===== config.mk =====
export PLATFORM = asap7
export DESIGN_NAME = alu_cmd_engine
export DESIGN_NICKNAME = d
export VERILOG_FILES = /design/src/rtl/alu_cmd_engine.sv
export SDC_FILE = /design/constraint.sdc
export NUM_CORES = 1
export LEC_CHECK = 0
export BUFFER_PORTS_ARGS = -buffer_cell BUFx3_ASAP7_75t_R
export CAP_MARGIN = 10
export CORE_MARGIN = 2.5
export CORE_UTILIZATION = 45
export CORNER = WC
export CTS_CLUSTER_SIZE = 30
export DETAILED_ROUTE_END_ITERATION = 8
export PLACE_DENSITY_LB_ADDON = 0.2
export RECOVER_POWER = 25
export SYNTH_ARGS = -nofsm -noshare
export SYNTH_HDL_FRONTEND = slang
export SYNTH_SLANG_ARGS = --single-unit

===== constraint.sdc =====
# times in ps, capacitances in fF
create_clock -name clk_i -period 1930 [get_ports clk_i]
set_input_delay 193 -clock clk_i [delete_from_list [all_inputs] [get_ports clk_i]]
set_output_delay 193 -clock clk_i [all_outputs]
set_load 0.5 [all_outputs]

===== src/rtl/alu_cmd_engine.sv =====
// Byte-stream command engine: parses opcode/reserved/length headers from a UART
// receive stream and either echoes the payload or returns a 32-bit ADD/MUL reduction.
module alu_cmd_engine #(
    parameter int DATA_WIDTH = 8,
    parameter int LEN_W      = 16
) (
    input  logic                  clk_i,
    input  logic                  rst_ni,
    input  logic [DATA_WIDTH-1:0] s_axis_tdata,
    input  logic                  s_axis_tvalid,
    output logic                  s_axis_tready,
    output logic [DATA_WIDTH-1:0] m_axis_tdata,
    output logic                  m_axis_tvalid,
    input  logic                  m_axis_tready,
    output logic                  busy_o,
    output logic                  err_o
);

    typedef enum logic [2:0] {
        S_OPC, S_RSVD, S_LEN_LO, S_LEN_HI, S_ECHO, S_OPND, S_RESULT, S_DISCARD
    } state_t;

    typedef enum logic [1:0] {K_ECHO, K_ADD, K_MUL, K_BAD} kind_t;

    localparam logic [LEN_W-1:0] HDR_LEN = LEN_W'(4);

    state_t                  state_q;
    kind_t                   kind_q;
    logic [LEN_W-1:0]        len_q;
    logic [LEN_W-1:0]        cnt_q;
    logic [31:0]             acc_q;
    logic [23:0]             op_q;
    logic                    first_q;
    logic [1:0]              ridx_q;
    logic                    rdy_q;
    logic [DATA_WIDTH-1:0]   m_data_q;
    logic                    m_valid_q;
    logic                    err_q;

    logic                    s_ready;
    logic                    s_fire;
    logic                    m_fire;
    logic [LEN_W-1:0]        cnt_inc;
    logic [LEN_W-1:0]        len_new;
    logic                    last_byte;
    logic [31:0]             op_full;
    logic [31:0]             acc_next;
    logic [1:0]              ridx_n;
    kind_t                   kind_new;

    assign s_fire    = s_axis_tvalid && s_ready;
    assign m_fire    = m_valid_q && m_axis_tready;
    assign cnt_inc   = cnt_q + LEN_W'(1);
    assign len_new   = {s_axis_tdata, len_q[DATA_WIDTH-1:0]};
    assign last_byte = (cnt_inc == len_q);
    assign op_full   = {s_axis_tdata, op_q};
    assign ridx_n    = ridx_q + 2'd1;

    // rdy_q keeps the input closed until the first edge after reset release.
    always_comb begin
        s_ready = 1'b0;
        if (rdy_q) begin
            unique case (state_q)
                S_OPC, S_RSVD, S_LEN_LO, S_LEN_HI, S_DISCARD: s_ready = 1'b1;
                S_ECHO:   s_ready = !m_valid_q || m_axis_tready;
                S_OPND:   s_ready = !m_valid_q;
                default:  s_ready = 1'b0;
            endcase
        end
    end

    always_comb begin
        acc_next = acc_q + op_full;
        if (first_q)
            acc_next = op_full;
        else if (kind_q == K_MUL)
            acc_next = acc_q * op_full;
    end

    always_comb begin
        unique case (s_axis_tdata)
            8'h10:   kind_new = K_ECHO;
            8'h11:   kind_new = K_ADD;
            8'h12:   kind_new = K_MUL;
            default: kind_new = K_BAD;
        endcase
    end

    always_ff @(posedge clk_i or negedge rst_ni) begin
        if (!rst_ni) begin
            state_q   <= S_OPC;
            kind_q    <= K_ECHO;
            len_q     <= '0;
            cnt_q     <= '0;
            acc_q     <= '0;
            op_q      <= '0;
            first_q   <= 1'b0;
            ridx_q    <= '0;
            rdy_q     <= 1'b0;
            m_data_q  <= '0;
            m_valid_q <= 1'b0;
            err_q     <= 1'b0;
        end else begin
            rdy_q <= 1'b1;
            err_q <= 1'b0;
            if (m_fire)
                m_valid_q <= 1'b0;

            unique case (state_q)
                S_OPC: if (s_fire) begin
                    kind_q  <= kind_new;
                    cnt_q   <= LEN_W'(1);
                    state_q <= S_RSVD;
                end
                S_RSVD: if (s_fire) begin
                    cnt_q   <= cnt_inc;
                    state_q <= S_LEN_LO;
                end
                S_LEN_LO: if (s_fire) begin
                    len_q[DATA_WIDTH-1:0] <= s_axis_tdata;
                    cnt_q   <= cnt_inc;
                    state_q <= S_LEN_HI;
                end
                S_LEN_HI: if (s_fire) begin
                    len_q   <= len_new;
                    cnt_q   <= cnt_inc;
                    first_q <= 1'b1;
                    // Rejection rules are prioritised: bad length, bad opcode, bad operand framing.
                    if (len_new < HDR_LEN) begin
                        err_q   <= 1'b1;
                        state_q <= S_OPC;
                    end else if (kind_q == K_BAD ||
                                 (kind_q != K_ECHO && (len_new == HDR_LEN || len_new[1:0] != 2'd0))) begin
                        err_q   <= 1'b1;
                        state_q <= (len_new > HDR_LEN) ? S_DISCARD : S_OPC;
                    end else if (kind_q == K_ECHO) begin
                        state_q <= (len_new == HDR_LEN) ? S_OPC : S_ECHO;
                    end else begin
                        state_q <= S_OPND;
                    end
                end
                S_ECHO: if (s_fire) begin
                    m_data_q  <= s_axis_tdata;
                    m_valid_q <= 1'b1;
                    cnt_q     <= cnt_inc;
                    if (last_byte)
                        state_q <= S_OPC;
                end
                S_OPND: if (s_fire) begin
                    cnt_q <= cnt_inc;
                    // Header is 4 bytes, so the low count bits give the operand byte lane.
                    if (cnt_q[1:0] == 2'd3) begin
                        acc_q   <= acc_next;
                        first_q <= 1'b0;
                        if (last_byte) begin
                            m_data_q  <= acc_next[DATA_WIDTH-1:0];
                            m_valid_q <= 1'b1;
                            ridx_q    <= 2'd0;
                            state_q   <= S_RESULT;
                        end
                    end else begin
                        op_q[{cnt_q[1:0], 3'b000} +: DATA_WIDTH] <= s_axis_tdata;
                    end
                end
                S_RESULT: if (m_fire) begin
                    if (ridx_q == 2'd3) begin
                        state_q <= S_OPC;
                    end else begin
                        ridx_q    <= ridx_n;
                        m_data_q  <= acc_q[{ridx_n, 3'b000} +: DATA_WIDTH];
                        m_valid_q <= 1'b1;
                    end
                end
                S_DISCARD: if (s_fire) begin
                    cnt_q <= cnt_inc;
                    if (last_byte)
                        state_q <= S_OPC;
                end
                default: state_q <= S_OPC;
            endcase
        end
    end

    assign s_axis_tready = s_ready;
    assign m_axis_tdata  = m_data_q;
    assign m_axis_tvalid = m_valid_q;
    assign busy_o        = (state_q != S_OPC);
    assign err_o         = err_q;

endmodule

===== asap7_excerpts/config.mk =====
# Excerpt of asap7/config.mk
# The design's config.mk overrides what is set with ?=.
export DONT_USE_CELLS          = *x1p*_ASAP7* *xp*_ASAP7*
export DONT_USE_CELLS          += SDF* ICG*
export IO_PLACER_H             ?= M4
export IO_PLACER_V             ?= M5
export MIN_ROUTING_LAYER       ?= M2
export MIN_CLK_ROUTING_LAYER   ?= M4
export MAX_ROUTING_LAYER       ?= M7

===== asap7_excerpts/tech.lef =====
# Excerpt of asap7/lef/asap7_tech_1x_201209.lef
LAYER M2
  TYPE ROUTING ;
  DIRECTION HORIZONTAL ;
  WIDTH 0.018 ;
  PITCH 0.045 0.036 ;
END M2
LAYER M3
  TYPE ROUTING ;
  DIRECTION VERTICAL ;
  PITCH 0.036 ;
  WIDTH 0.018 ;
END M3
LAYER M4
  TYPE ROUTING ;
  DIRECTION HORIZONTAL ;
  PITCH 0.048 ;
  WIDTH 0.024 ;
END M4
LAYER M5
  TYPE ROUTING ;
  DIRECTION VERTICAL ;
  PITCH 0.048 ;
  WIDTH 0.024 ;
END M5
LAYER M6
  TYPE ROUTING ;
  DIRECTION HORIZONTAL ;
  PITCH 0.064 ;
  WIDTH 0.032 ;
END M6
LAYER M7
  TYPE ROUTING ;
  DIRECTION VERTICAL ;
  PITCH 0.064 ;
  WIDTH 0.032 ;
  TYPE ROUTING ;
  DIRECTION VERTICAL ;
END M7
# Excerpt of asap7/lef/asap7sc7p5t_28_R_1x_220121a.lef
SITE asap7sc7p5t
  CLASS CORE ;
  SIZE 0.054 BY 0.270 ;
END asap7sc7p5t

===== asap7_excerpts/setRC.tcl =====
# Excerpt of asap7/setRC.tcl
# kohm/um and fF/um, for estimates until the routed wires are extracted.
set_layer_rc -layer M2 -resistance 4.62311E-02 -capacitance 1.84542E-01
set_layer_rc -layer M3 -resistance 3.63251E-02 -capacitance 1.53955E-01
set_layer_rc -layer M4 -resistance 2.03083E-02 -capacitance 1.89434E-01
set_layer_rc -layer M5 -resistance 1.93005E-02 -capacitance 1.71593E-01
set_layer_rc -layer M6 -resistance 1.18619E-02 -capacitance 1.76146E-01
set_layer_rc -layer M7 -resistance 1.25311E-02 -capacitance 1.47030E-01
set_wire_rc -signal -resistance 3.23151E-02 -capacitance 1.73323E-01
set_wire_rc -clock -resistance 5.13971E-02 -capacitance 1.44549E-01

===== asap7_excerpts/cells.lib =====
/* Parts of the Liberty data used for synthesis and timing (excerpt, values as in the source). It
   holds, for a selection of cell families, the type with the most instances after synthesis of run
   1. It also covers part of the worst setup path after layout of run 1. Delay tables are given for
   some arcs of that path. Of an arc's conditions, only those that set its delay on the path are
   kept. All files have the units and conditions of the first. Everything else is left out. */
/* asap7/lib/NLDM/asap7sc7p5t_INVBUF_RVT_SS_nldm_220122.lib.gz */
library (asap7sc7p5t_INVBUF_RVT_SS_nldm_211120) {
  delay_model : table_lookup;
  capacitive_load_unit (1,ff);
  leakage_power_unit : "1pW";
  time_unit : "1ps";
  voltage_unit : "1V";
  nom_temperature : 100;
  nom_voltage : 0.63;
  operating_conditions (PVT_0P63V_100C) {
    process : 1;
    temperature : 100;
    voltage : 0.63;
  }
  lu_table_template (delay_template_7x7_x1) {
    variable_1 : input_net_transition;
    variable_2 : total_output_net_capacitance;
  }
  cell (BUFx2_ASAP7_75t_R) {
    area : 0.0729;
    leakage_power () {
      value : 1885.9;
    }
    pin (Y) {
      direction : output;
      function : "A";
      max_capacitance : 92.16;
      timing () {
        related_pin : "A";
        timing_sense : positive_unate;
        timing_type : combinational;
        cell_rise (delay_template_7x7_x1) {
          index_1 ("5, 10, 20, 40, 80, 160, 320");
          index_2 ("1.44, 2.88, 5.76, 11.52, 23.04, 46.08, 92.16");
          values ( \
            "24.4071, 29.7048, 39.3654, 58.0474, 95.0163, 168.819, 316.285", \
            "26.3042, 31.6256, 41.1868, 59.9505, 96.839, 170.67, 318.201", \
            "29.897, 35.1704, 44.8399, 63.53, 100.531, 174.337, 321.807", \
            "36.702, 41.9959, 51.6744, 70.2806, 107.291, 181.112, 328.579", \
            "46.8935, 52.3365, 62.1418, 80.8792, 117.768, 191.583, 339.081", \
            "60.9308, 66.7068, 76.5867, 95.437, 132.318, 205.994, 353.48", \
            "79.8397, 86.3696, 96.8407, 115.442, 152.355, 226.391, 373.977" \
          );
        }
      }
    }
    pin (A) {
      direction : input;
      capacitance : 0.5065;
    }
  }
  cell (INVx1_ASAP7_75t_R) {
    area : 0.04374;
    leakage_power () {
      value : 707.158;
    }
    pin (Y) {
      direction : output;
      function : "!A";
      max_capacitance : 46.08;
    }
    pin (A) {
      direction : input;
      capacitance : 0.578766;
    }
  }
}
/* asap7/lib/NLDM/asap7sc7p5t_OA_RVT_SS_nldm_211120.lib.gz */
library (asap7sc7p5t_OA_RVT_SS_nldm_211120) {
  lu_table_template (delay_template_7x7_x1) {
    variable_1 : input_net_transition;
    variable_2 : total_output_net_capacitance;
  }
  cell (OA222x2_ASAP7_75t_R) {
    area : 0.17496;
    pin (Y) {
      direction : output;
      function : "(A1 * B1 * C1) + (A1 * B1 * C2) + (A1 * B2 * C1) + (A1 * B2 * C2) + (A2 * B1 * C1) + (A2 * B1 * C2) + (A2 * B2 * C1) + (A2 * B2 * C2)";
      max_capacitance : 92.16;
      timing () {
        related_pin : "B1";
        timing_sense : positive_unate;
        timing_type : combinational;
        when : "(!A1 * A2 * !B2 * !C1 * C2)";
        cell_fall (delay_template_7x7_x1) {
          index_1 ("5, 10, 20, 40, 80, 160, 320");
          index_2 ("1.44, 2.88, 5.76, 11.52, 23.04, 46.08, 92.16");
          values ( \
            "45.8091, 52.0137, 61.799, 78.063, 107.268, 163.535, 275.285", \
            "47.3657, 53.5692, 63.3584, 79.6226, 108.827, 165.096, 276.841", \
            "49.9945, 56.1738, 65.9888, 82.2302, 111.447, 167.746, 279.467", \
            "56.3431, 62.5175, 72.3105, 88.5778, 117.804, 174.087, 285.839", \
            "68.223, 74.4212, 84.232, 100.596, 129.847, 186.042, 297.832", \
            "85.6539, 92.3948, 102.795, 119.634, 149.079, 205.445, 317.2", \
            "108.302, 115.753, 127.046, 144.644, 174.76, 231.251, 343.415" \
          );
        }
      }
    }
    pin (A1) {
      direction : input;
      capacitance : 0.547698;
    }
    pin (A2) {
      direction : input;
      capacitance : 0.503609;
    }
    pin (B1) {
      direction : input;
      capacitance : 0.502966;
    }
    pin (B2) {
      direction : input;
      capacitance : 0.459645;
    }
    pin (C1) {
      direction : input;
      capacitance : 0.506426;
    }
    pin (C2) {
      direction : input;
      capacitance : 0.476348;
    }
  }
}
/* asap7/lib/NLDM/asap7sc7p5t_SIMPLE_RVT_SS_nldm_211120.lib.gz */
library (asap7sc7p5t_SIMPLE_RVT_SS_nldm_211120) {
  cell (FAx1_ASAP7_75t_R) {
    area : 0.20412;
    leakage_power () {
      value : 2874.07;
    }
    pin (CON) {
      direction : output;
      function : "(!A * !B) + (!A * !CI) + (!B * !CI)";
      max_capacitance : 46.08;
    }
    pin (SN) {
      direction : output;
      function : "(A * B * !CI) + (A * !B * CI) + (!A * B * CI) + (!A * !B * !CI)";
      max_capacitance : 46.08;
    }
    pin (A) {
      direction : input;
      capacitance : 1.68142;
    }
    pin (B) {
      direction : input;
      capacitance : 1.83977;
    }
    pin (CI) {
      direction : input;
      capacitance : 1.3961;
    }
  }
  cell (NOR2x1_ASAP7_75t_R) {
    area : 0.08748;
    leakage_power () {
      value : 1352.53;
    }
    pin (Y) {
      direction : output;
      function : "(!A * !B)";
      max_capacitance : 46.08;
    }
    pin (A) {
      direction : input;
      capacitance : 0.940205;
    }
    pin (B) {
      direction : input;
      capacitance : 0.955654;
    }
  }
}

== The excerpt's cells in the synthesized netlist of run 1 ==
Instances and area
  INVx1: number 711, total area 31.099 µm²
  NOR2x1: number 500, total area 43.740 µm²
  FAx1: number 400, total area 81.648 µm²
  BUFx2: number 206, total area 15.017 µm²
  OA222x2: number 4, total area 0.700 µm²
  other types (37): number 1298, total area 178.955 µm²
  total: number 3119, total area 351.159 µm²

== Slew, load and delay along the final worst setup path of run 1 ==
With extracted wires. A load is pins plus wire; the timer also models wire resistance, so a delay can differ from the table's value at that load.
Start of the path
  path kind: register to register
  clock arrival at the launching flip-flop: 84.4 ps
Arcs
  DFFASRHQNx1: pins CLK to QN, edges rise to rise, wire delay to the input 0.0 ps, input transition 30.2 ps, fanout 10, load 10.56 fF, cell delay 159.5 ps, arrival at the output 243.9 ps
  BUFx2: pins A to Y, edges rise to rise, wire delay to the input 3.1 ps, input transition 174.9 ps, fanout 10, load 12.61 fF, cell delay 98.7 ps, arrival at the output 345.7 ps
  NOR2x1: pins B to Y, edges rise to fall, wire delay to the input 5.3 ps, input transition 103.8 ps, fanout 1, load 1.45 fF, cell delay 39.2 ps, arrival at the output 390.2 ps
  FAx1: pins CI to CON, edges fall to rise, wire delay to the input 0.1 ps, input transition 52.5 ps, fanout 1, load 0.81 fF, cell delay 42.8 ps, arrival at the output 433.0 ps
  FAx1: pins CON to SN, edges rise to fall, wire delay to the input 0.0 ps, input transition 67.0 ps, fanout 1, load 0.81 fF, cell delay 30.4 ps, arrival at the output 463.4 ps
  INVx1: pins A to Y, edges fall to rise, wire delay to the input 0.1 ps, input transition 47.8 ps, fanout 1, load 1.73 fF, cell delay 30.7 ps, arrival at the output 494.2 ps
  FAx1: pins A to SN, edges rise to fall, wire delay to the input 0.1 ps, input transition 37.2 ps, fanout 3, load 3.68 fF, cell delay 154.3 ps, arrival at the output 648.6 ps
  XNOR2x2: pins B to Y, edges fall to rise, wire delay to the input 0.7 ps, input transition 177.0 ps, fanout 1, load 0.92 fF, cell delay 70.2 ps, arrival at the output 719.5 ps
  XNOR2x2: pins B to Y, edges rise to fall, wire delay to the input 0.1 ps, input transition 21.8 ps, fanout 1, load 1.01 fF, cell delay 54.7 ps, arrival at the output 774.3 ps
  NOR2x1: pins A to Y, edges fall to rise, wire delay to the input 0.1 ps, input transition 19.2 ps, fanout 1, load 1.96 fF, cell delay 26.2 ps, arrival at the output 800.6 ps
  FAx1: pins B to SN, edges rise to fall, wire delay to the input 0.1 ps, input transition 42.1 ps, fanout 2, load 1.88 fF, cell delay 102.8 ps, arrival at the output 903.5 ps
  XOR2x2: pins A to Y, edges fall to rise, wire delay to the input 0.1 ps, input transition 94.5 ps, fanout 1, load 1.85 fF, cell delay 71.5 ps, arrival at the output 975.1 ps
  (+2 left out)
  FAx1: pins B to SN, edges rise to fall, wire delay to the input 0.1 ps, input transition 36.6 ps, fanout 5, load 5.16 fF, cell delay 193.9 ps, arrival at the output 1258.3 ps
  OA22x2: pins B2 to Y, edges fall to fall, wire delay to the input 1.6 ps, input transition 197.7 ps, fanout 1, load 0.75 fF, cell delay 79.0 ps, arrival at the output 1338.9 ps
  OA31x2: pins B1 to Y, edges fall to fall, wire delay to the input 0.1 ps, input transition 21.5 ps, fanout 1, load 0.57 fF, cell delay 42.5 ps, arrival at the output 1381.4 ps
  OA31x2: pins B1 to Y, edges fall to fall, wire delay to the input 0.0 ps, input transition 16.0 ps, fanout 3, load 3.11 fF, cell delay 50.9 ps, arrival at the output 1432.4 ps
  OA21x2: pins A1 to Y, edges fall to fall, wire delay to the input 0.9 ps, input transition 29.6 ps, fanout 2, load 1.89 fF, cell delay 43.7 ps, arrival at the output 1477.0 ps
  OA21x2: pins A1 to Y, edges fall to fall, wire delay to the input 0.4 ps, input transition 20.5 ps, fanout 2, load 3.09 fF, cell delay 45.7 ps, arrival at the output 1523.1 ps
  OA222x2: pins B1 to Y, edges fall to fall, wire delay to the input 0.7 ps, input transition 26.5 ps, fanout 1, load 1.13 fF, cell delay 50.7 ps, arrival at the output 1574.5 ps
  AOI211x1: pins B to Y, edges fall to rise, wire delay to the input 0.1 ps, input transition 22.9 ps, fanout 4, load 3.26 fF, cell delay 47.6 ps, arrival at the output 1622.2 ps
  AO21x1: pins A1 to Y, edges rise to rise, wire delay to the input 0.3 ps, input transition 103.8 ps, fanout 1, load 0.93 fF, cell delay 43.3 ps, arrival at the output 1665.8 ps
  XOR2x2: pins B to Y, edges rise to rise, wire delay to the input 0.0 ps, input transition 22.1 ps, fanout 1, load 0.60 fF, cell delay 34.2 ps, arrival at the output 1700.0 ps
  AO21x1: pins A2 to Y, edges rise to rise, wire delay to the input 0.0 ps, input transition 14.1 ps, fanout 1, load 0.70 fF, cell delay 27.1 ps, arrival at the output 1727.2 ps
  OA21x2: pins A2 to Y, edges rise to rise, wire delay to the input 0.1 ps, input transition 20.4 ps, fanout 1, load 0.58 fF, cell delay 31.1 ps, arrival at the output 1758.4 ps
End of the path
  arrival time: 1758.4 ps
  data required time: 1988.5 ps
  path slack: 230.0 ps

==> results of run 1 <==
## cell usage after synthesis, types with 5 or more instances
| library cell | instances | share of area, % |
|---|---|---|
| INVx1 | 711 | 8.9 |
| NOR2x1 | 500 | 12 |
| FAx1 | 400 | 23 |
| BUFx2 | 206 | 4.3 |
| XNOR2x2 | 182 | 8.3 |
| OA21x2 | 124 | 3.6 |
| AO21x1 | 118 | 2.9 |
| DFFASRHQNx1 | 107 | 12 |
| NAND2x1 | 105 | 2.6 |
| OR2x2 | 98 | 2.4 |
| XOR2x2 | 90 | 4.1 |
| AND2x2 | 72 | 1.8 |
| OA211x2 | 62 | 2.1 |
| MAJx2 | 60 | 2.2 |
| OR3x1 | 58 | 1.4 |
| OAI21x1 | 35 | 1.2 |
| AND3x1 | 33 | 0.82 |
| AOI21x1 | 26 | 0.86 |
| OR4x1 | 20 | 0.58 |
| AND4x1 | 15 | 0.44 |
| OAI22x1 | 12 | 0.50 |
| OA22x2 | 11 | 0.46 |
| AO221x1 | 8 | 0.33 |
| AO211x2 | 6 | 0.40 |
| AO22x1 | 6 | 0.22 |
| AOI211x1 | 6 | 0.30 |
| AOI22x1 | 6 | 0.25 |
| NOR3x1 | 5 | 0.23 |
| OA31x2 | 5 | 0.31 |
| OR5x1 | 5 | 0.17 |
## layer usage
layer	global-route usage (%)	up-vias	routed length [um]
M4	2.270	122	1106
M3	22.06	1861	4757
M5	1.068	0	137
M7	0	-	0
M6	0	0	0
M2	23.47	15070	3109
M1	-	8398	-
## final timing paths
kind                       startpoint              end  slack, ps  cells past startpoint
max in group asynchronous      rst_ni        acc_q[29]       1384                      2
max reg2reg                   op_q[9]        acc_q[29]        230                     24
min reg2reg                 cnt_q[12]        cnt_q[12]        102                      1
min in group asynchronous      rst_ni  m_axis_tdata[5]        181                      1
min                         cnt_q[12]        cnt_q[12]        102                      1
max                           op_q[9]        acc_q[29]        230                     24
## registers in the layout (all words and copies together), names as in the netlist, 2 cells and up
name / count
acc_q: 32
op_q: 24
cnt_q: 16
len_q: 16
m_axis_tdata: 8
state_q: 3
kind_q: 2
ridx_q: 2
## metrics by stage
stage	util (%)	setup WS (ps)	instances
floorplan	-	338.1	3226
global placement	46.54	254.8	3382
detailed placement	46.54	232.8	3382
CTS	46.90	240.3	3398
global route	46.89	176.2	3398
finish	46.89	230.0	3398
## kinds of logic after synthesis
kind of cell / Yosys count
flops: 107
xor+xnor: 276
buf+inv: 923
fa+ha+maj: 460
simple gates: 919
other cells: 1
compound gates: 433
## cell type report
class	count	area, um2	area share, %
Tap cell	256	7.465	2.075
Timing Repair Buffer	111	9.258	2.573
Clock inverter	3	0.5249	0.1459
Clock buffer	13	2.231	0.6200
Inverter	712	31.16	8.660
Tie cell	108	4.724	1.313
Multi-Input combinational cell	2088	263.9	73.34
Sequential cell	107	40.56	11.27
## critical path, delay by kind of cell (launching register included)
kind            cells  cell delay, ps
compound gates     10             462
xor+xnor            4             231
fa+ha+maj           5             584
buf+inv             3             158
flops               1             160
simple gates        2              65
==> qor.yml, run 1 <==
synthCells: 3119
die_h_um: 32.93
die_x_um: 32.93
cts_inserted_buffers: 9
synth-warning-count: 1
cp-end-kind: "flip-flop"
grt_max_degree: 66
path_common_cell: "FAx1"
cts_buffer_depth: 2
grt_usage_pct: 10.16
fin_skew_ps: 5.757
synth_comb_area_leader: "adder cells"
cts_root_buf: "BUFx8"
period_share_pct: 88.08
synthFlopType: "DFFASRHQNx1"
arrival_ps: 1758
yosys.area_share.simple_pct: 23.30
diodes: 0
max_freq_mhz: 588.2
grt_overflow: 0
cts.sinks: 107
hold_viol: 0
max_slew_margin_pct: -60.44
viasPerCell: 7.491
grt_pass1_vias: 23890
area_growth_pct: 2.462
synth_cell_types: 42
drt-initial-drc-count: 511
wire_per_inst_um: 2.681
cts.htree.levels: 3
grt_pass1_wl_mm: 13.77
hold_buffers: 0
start_util_pct: 45.76
syn_area_um2: 351.2
io_buffers: 23
drtPass1Iterations: 5
rsz0062_at_grt: "no"
dp_hpwl_mm: 7.043
place_area_um2: 357.1
critPathLaunchType: "flip-flop"
setup_viol: 0
drc: 0
finalNetCount: 3549
hold_ws_ps: 102.3
tightest_slew_ps: 513.4
slowest_delay_ps: 194
postRouteAntennaNets: 0
slowest_stage: "FAx1"
synthArstFlopShare_pct: 100.0
rows: 102
worstPathRequired_ps: 1988
pin_count: 24
coreArea_um2: 767.4
final_layout_size_suffix_gt1_share_pct: 26.89
layout_commonest_cell: "INVx1"
min_period_ps: 1700
cts_setup_buffers: 0
finalWirelength_mm: 9.111
path_clk_slew_ps: 32
syn_avg_cell_area_um2: 0.1126
synth_compound_area_share_pct: 13.73
maxCapViolations: 0
fp.dieArea_um2: 1085
clock_latency_ps: 86
cts_resized: 0
vias: 25460
final_cell_area_um2: 359.8
nFillCells: 4037
cts_tree: "built"
slew_violations: 110
cp_max_fo: 10
final_cell_mix: "711 x INVx1, 500 x NOR2x1, 400 x FAx1"
violations: "max-slew violations"
synth-xor-area-share_pct: 12.62
ys_seq_area_share_pct: 11.55
hold_class: "flip-flop to flip-flop"
final.setup.tns_ps: 0
synth_fa_ha_area_share_pct: 25.49
synth_seq_cells: 107
path_cells: "BUFx2, NOR2x1, FAx1, INVx1, FAx1, XNOR2x2, XNOR2x2, NOR2x1, FAx1, XOR2x2, FAx1, INVx1, FAx1, OA22x2, OA31x2, OA31x2, OA21x2, OA21x2, OA222x2, AOI211x1, AO21x1, XOR2x2, AO21x1, OA21x2"
gp_congestion: 0.6031
criticalPathCategory: "flip-flop to flip-flop"
status: "complete, but fails checks"
Power of run 1 is not shown: default switching activity piles up to over one toggle a cycle in this logic, so the estimate is an artifact.
==> run 2: changes to the inputs <==
--- a/config.mk
+++ b/config.mk
@@ -12,2 +12,3 @@
 export CORNER = WC
+export CTS_BUF_LIST = BUFx16f_ASAP7_75t_R
 export CTS_CLUSTER_SIZE = 30
--- a/constraint.sdc
+++ b/constraint.sdc
@@ -4,2 +4,2 @@
 set_output_delay 193 -clock clk_i [all_outputs]
-set_load 0.5 [all_outputs]
+set_load 10 [all_outputs]
==> run 2 against run 1 <==
Effect of this change:
- the run still ends with max-slew violations unresolved
- clock-buffer cell count is 4 lower
- clock skew grew 0.88 ps
- core utilization increased by 0.11 points
- routed wire length is essentially flat
- non-clock buffer count unchanged
- critical endpoint unchanged
- cell count did not move
- critical path type unchanged
- fmax grew 0.27%
- sequential share of layout area about the same
- global-route usage barely moved
- worst hold slack barely moved
- first-iteration DRC count up 2.3%
- die area stayed put
==> qor.yml, run 2 (synthesis gave the netlist of run 1 again) <==
io_buffers: 23  # unchanged
cts_setup_buffers: 0  # unchanged
drc: 0  # unchanged
max_slew_margin_pct: -56.72  # +3.7 points
path_clk_slew_ps: 19  # -13 ps
critPathLaunchType: "flip-flop"
diodes: 0  # unchanged
status: "complete, but fails checks"
hold_path_depth: 1  # unchanged
slew_violations: 110  # unchanged
die_x_um: 32.93  # unchanged
dp_hpwl_mm: 7.043  # unchanged
clock_latency_ps: 73  # -13 ps
start_util_pct: 45.76  # unchanged
area_growth_pct: 2.711
cts_resized: 0  # unchanged
arrival_ps: 1736  # -22 ps
cts_root_buf: "BUFx16f"
rsz0062_at_grt: "no"
rows: 102  # unchanged
cts_tree: "built"
wire_per_inst_um: 2.679  # about the same
reg2reg_depth: 24  # unchanged
layout_commonest_cell: "INVx1"
min_period_ps: 1695  # -4.652 ps
cts_buffer_depth: 2  # unchanged
pin_count: 24  # unchanged
cts.htree.levels: 3  # unchanged
fin_skew_ps: 6.635  # +0.8786 ps
grt_overflow: 0  # unchanged
criticalPathCategory: "flip-flop to flip-flop"
hold_buffers: 0  # unchanged
hold_class: "flip-flop to flip-flop"
hold_viol: 0  # unchanged
period_share_pct: 87.84  # -0.24 points
finalWirelength_mm: 9.104  # about the same
cts.sinks: 107  # unchanged
gp_congestion: 0.6031  # unchanged
top_regs: "acc_q (32), op_q (24)"
drt-initial-drc-count: 523  # +2.3%
vias: 25310  # -0.56%
postRouteAntennaNets: 0  # unchanged
die_h_um: 32.93  # unchanged
maxCapViolations: 0  # unchanged
worstPathRequired_ps: 1971  # -17 ps
finalNetCount: 3549  # unchanged
max_freq_mhz: 589.9  # +0.27%
cts_inserted_buffers: 9  # unchanged
largest_reg_flops: 32  # unchanged
fp.dieArea_um2: 1085  # unchanged
setup_viol: 0  # unchanged
cp_max_fo: 10  # unchanged
r2r_setup_slack_ps: 235  # +5 ps
viasPerCell: 7.449  # -0.56%
final_layout_size_suffix_gt1_share_pct: 26.86  # -0.032 points
grt_pass1_vias: 23890  # +0.021%
grt_max_degree: 66  # unchanged
final_cell_mix: "712 x INVx1, 500 x NOR2x1, 400 x FAx1"
violations: "max-slew violations"
grt_usage_pct: 10.16  # about the same
coreArea_um2: 767.4  # unchanged
final.setup.tns_ps: 0  # unchanged
cp-end-kind: "flip-flop"
top_register: "acc_q"
tightest_slew_ps: 501.5  # -11.88 ps
grt_pass1_wl_mm: 13.78  # about the same
drtPass1Iterations: 5  # unchanged
## run 2: cell type report
| cell class | instances | area, um2 |
|---|---|---|
| clock buffers | 9 | 2.887 |
| repair buffers | 111 | 9.258 |
| multi-input cells | 2088 | 263.9 |
| tie cells | 108 | 4.724 |
| fillers | 4036 | 406.7 |
| flip-flops and latches | 107 | 40.56 |
| clock inverters | 7 | 0.7436 |
| well taps | 256 | 7.465 |
| inverters | 712 | 31.16 |
## run 2: final timing paths
path / startpoint / to
setup / recovery: op_q[9] / acc_q[29]
hold / removal: cnt_q[12] / cnt_q[12]
setup reg to reg: op_q[9] / acc_q[29]
hold reg to reg: cnt_q[12] / cnt_q[12]
max in group asynchronous: rst_ni / acc_q[29]
min in group asynchronous: rst_ni / op_q[5]
## run 2: stage by stage
stage | std cells | util (%) | setup WS, ps | hold WS (ps) | instance area [um2]
6_report | 3398 | 47.00 | 234.7 | 102.3 | 360.7
5_1_grt | 3398 | 47.00 | 176.6 | 108.7 | 360.7
4_1_cts | 3398 | 47.01 | 238.0 | 102.5 | 360.8
3_5_place_dp | 3382 | 46.54 | 232.8 | 102.4 | 357.1
3_3_place_gp | 3382 | 46.54 | 254.8 | 100.5 | 357.1
2_1_floorplan | 3226 | - | 338.1 | 96.58 | 355.8
## run 2: metal layers
| layer | up-vias | wire, um | GRT usage [%] |
|---|---|---|---|
| M7 | - | 0 | 0 |
| M6 | 0 | 3 | 0 |
| M5 | 2 | 134 | 1.101 |
| M4 | 113 | 1097 | 2.209 |
| M3 | 1872 | 4754 | 22.08 |
| M2 | 14930 | 3115 | 23.50 |
| M1 | 8399 | - | - |
## run 2: worst max-delay path, cell delays in order, from the launching register on
cell,delay [ps]
DFFASRHQNx1,156
BUFx2,99
NOR2x1,40
FAx1,73
INVx1,30
FAx1,153
XNOR2x2,70
XNOR2x2,55
NOR2x1,26
FAx1,103
XOR2x2,72
FAx1,60
INVx1,29
FAx1,196
OA22x2,75
OA31x2,42
OA31x2,51
OA21x2,44
OA21x2,44
OA222x2,50
AOI211x1,48
AO21x1,43
XOR2x2,34
AO21x1,27
OA21x2,31
Power of run 2 is left out for the same reason.
==> run 3: changes to the inputs <==
BUFFER_PORTS_ARGS = -buffer_cell BUFx2_ASAP7_75t_R   (was -buffer_cell BUFx3_ASAP7_75t_R)
RECOVER_POWER = not set   (was 25)
==> run 3 against run 2 <==
Effect of this change:
- non-clock buffer count fell by 1
- core utilization fell by 0.055 points
- global-route usage fell by 0.20 points
- clock-buffer cell count did not move
- cell area fell by 0.12%
- the flow now finishes without violations
- highest routed layer unchanged
==> qor.yml, run 3 (synthesis gave the netlist of run 1 again) <==
worstPathRequired_ps: 1969  # -2 ps
cts_tree: "built"
final_layout_size_suffix_gt1_share_pct: 26.77  # -0.087 points
drc: 0  # unchanged
postRouteAntennaNets: 0  # unchanged
top_register: "acc_q"
area_growth_pct: 2.591
arrival_ps: 1739  # +2 ps
wire_per_inst_um: 2.623  # -2.1%
cp_max_fo: 16  # +6
reg2reg_depth: 23  # -4.2%
reg2reg_to: "acc_q[29]"
cts_root_buf: "BUFx16f"
path_clk_slew_ps: 20  # about the same
max_freq_mhz: 588.5  # -0.22%
drtPass1Iterations: 4  # -1
r2r-start: "acc_q[4]"
period_share_pct: 88.04  # +0.20 points
drt-initial-drc-count: 514  # -1.7%
nFillCells: 4125  # +2.2%
min_period_ps: 1699  # +3.801 ps
cts_buffer_depth: 2  # unchanged
cts_inserted_buffers: 9  # unchanged
r2r_setup_slack_ps: 231  # -4 ps
hold_path_depth: 1  # unchanged
fin_skew_ps: 8.169  # +1.534 ps
pin_count: 24  # unchanged
wl_m2_mm: 3.203  # +2.8%
hold_buffers: 0  # unchanged
final_cell_mix: "714 x INVx1, 500 x NOR2x1, 400 x FAx1"
final.setup.tns_ps: 0  # unchanged
wl_m3_mm: 4.538  # -4.5%
dp_hpwl_mm: 6.986  # -0.80%
finalNetCount: 3548  # -0.028%
start_util_pct: 45.76  # unchanged
largest_reg_flops: 32  # unchanged
grt_pass1_wl_mm: 13.63  # -1.1%
rsz0062_at_grt: "no"
multi_input_area_um2: 263.9  # unchanged
grt_pass1_vias: 23800  # -0.36%
min_to: "acc_q[19]"
vias: 25120  # -0.77%
criticalPathCategory: "flip-flop to flip-flop"
rows: 102  # unchanged
max_slew_margin_pct: 18.62  # +75 points
tightest_slew_ps: 260.4  # -241.1 ps
gp_congestion: 0.6002  # -0.48%
die_x_um: 32.93  # unchanged
io_buffers: 23  # unchanged
die_h_um: 32.93  # unchanged
seq_area_um2: 40.56  # unchanged
coreArea_um2: 767.4  # unchanged
diodes: 0  # unchanged
grt_max_degree: 62  # -6.1%
m4_length_mm: 1.031  # -6.0%
critPathLaunchType: "flip-flop"
min_from: "acc_q[19]"
grt_overflow: 0  # unchanged
cts.sinks: 107  # unchanged
setup_viol: 0  # unchanged
slew_violations: 0  # -100%
top_regs: "acc_q (32), op_q (24)"
finalWirelength_mm: 8.909  # -2.1%
hold_class: "flip-flop to flip-flop"
viasPerCell: 7.394  # -0.74%
layout_commonest_cell: "INVx1"
clock_latency_ps: 73  # about the same
cts.htree.levels: 3  # unchanged
fp.dieArea_um2: 1085  # unchanged
grt_usage_pct: 9.963  # -0.20 points
cts_resized: 0  # unchanged
maxCapViolations: 0  # unchanged
cts_setup_buffers: 0  # unchanged
hold_viol: 0  # unchanged
status: "finished, final reports clean"
cp-end-kind: "flip-flop"
[run 3: per-layer routing]
layer | up-vias | track usage [%] | share of wire (%)
M1 | 8397 | - | -
M2 | 14730 | 23.81 | 36
M3 | 1865 | 20.99 | 51
M4 | 119 | 2.231 | 12
M5 | 8 | 1.043 | 1.4
M6 | 0 | 0 | 0.11
M7 | - | 0 | 0
[run 3: critical path, cell delays in order (launching register included)]
cell         delay, ps
DFFASRHQNx1        165
BUFx2              122
NOR2x1              63
FAx1                76
INVx1               32
FAx1               103
XOR2x2              72
FAx1                92
XNOR2x2             78
XOR2x2              55
FAx1                59
INVx1               29
FAx1               186
OA211x2            108
AO21x1              45
OA31x2              48
OA21x2              42
OA21x2              42
OA222x2             48
AOI211x1            53
AO21x1              44
XOR2x2              35
AO21x1              27
OA21x2              31
[run 3: how the worst max path moves through the flow]
stage	depth (start not counted)	from	to	slack, ps
6_report	23	acc_q[4]	acc_q[29]	231
5_1_grt	23	acc_q[4]	acc_q[29]	165
4_1_cts	23	acc_q[4]	acc_q[29]	231
3_5_place_dp	23	acc_q[4]	acc_q[29]	238
3_3_place_gp	23	acc_q[4]	acc_q[29]	260
2_1_floorplan	28	acc_q[1]	acc_q[29]	338
[run 3: metrics by stage]
| step | hold WS (ps) | utilization (%) | instances | worst slack [ps] | area [um2] |
|---|---|---|---|---|---|
| floorplan | 96.58 | - | 3226 | 338.1 | 355.8 |
| global placement | 82.80 | 46.49 | 3381 | 259.9 | 356.7 |
| detailed placement | 82.69 | 46.49 | 3381 | 238.3 | 356.7 |
| CTS | 82.65 | 46.95 | 3397 | 231.4 | 360.3 |
| global route | 83.56 | 46.95 | 3397 | 165.3 | 360.3 |
| finish | 82.90 | 46.95 | 3397 | 230.9 | 360.3 |
[run 3: layout make-up]
class / count / area share [%]
clock inverters: 7 / 0.1821
repair buffers: 110 / 2.477
multi-input cells: 2088 / 73.25
flip-flops and latches: 107 / 11.26
inverters: 712 / 8.649
clock buffers: 9 / 0.8013
well taps: 256 / 2.072
tie cells: 108 / 1.311
Power of run 3 is left out for the same reason.
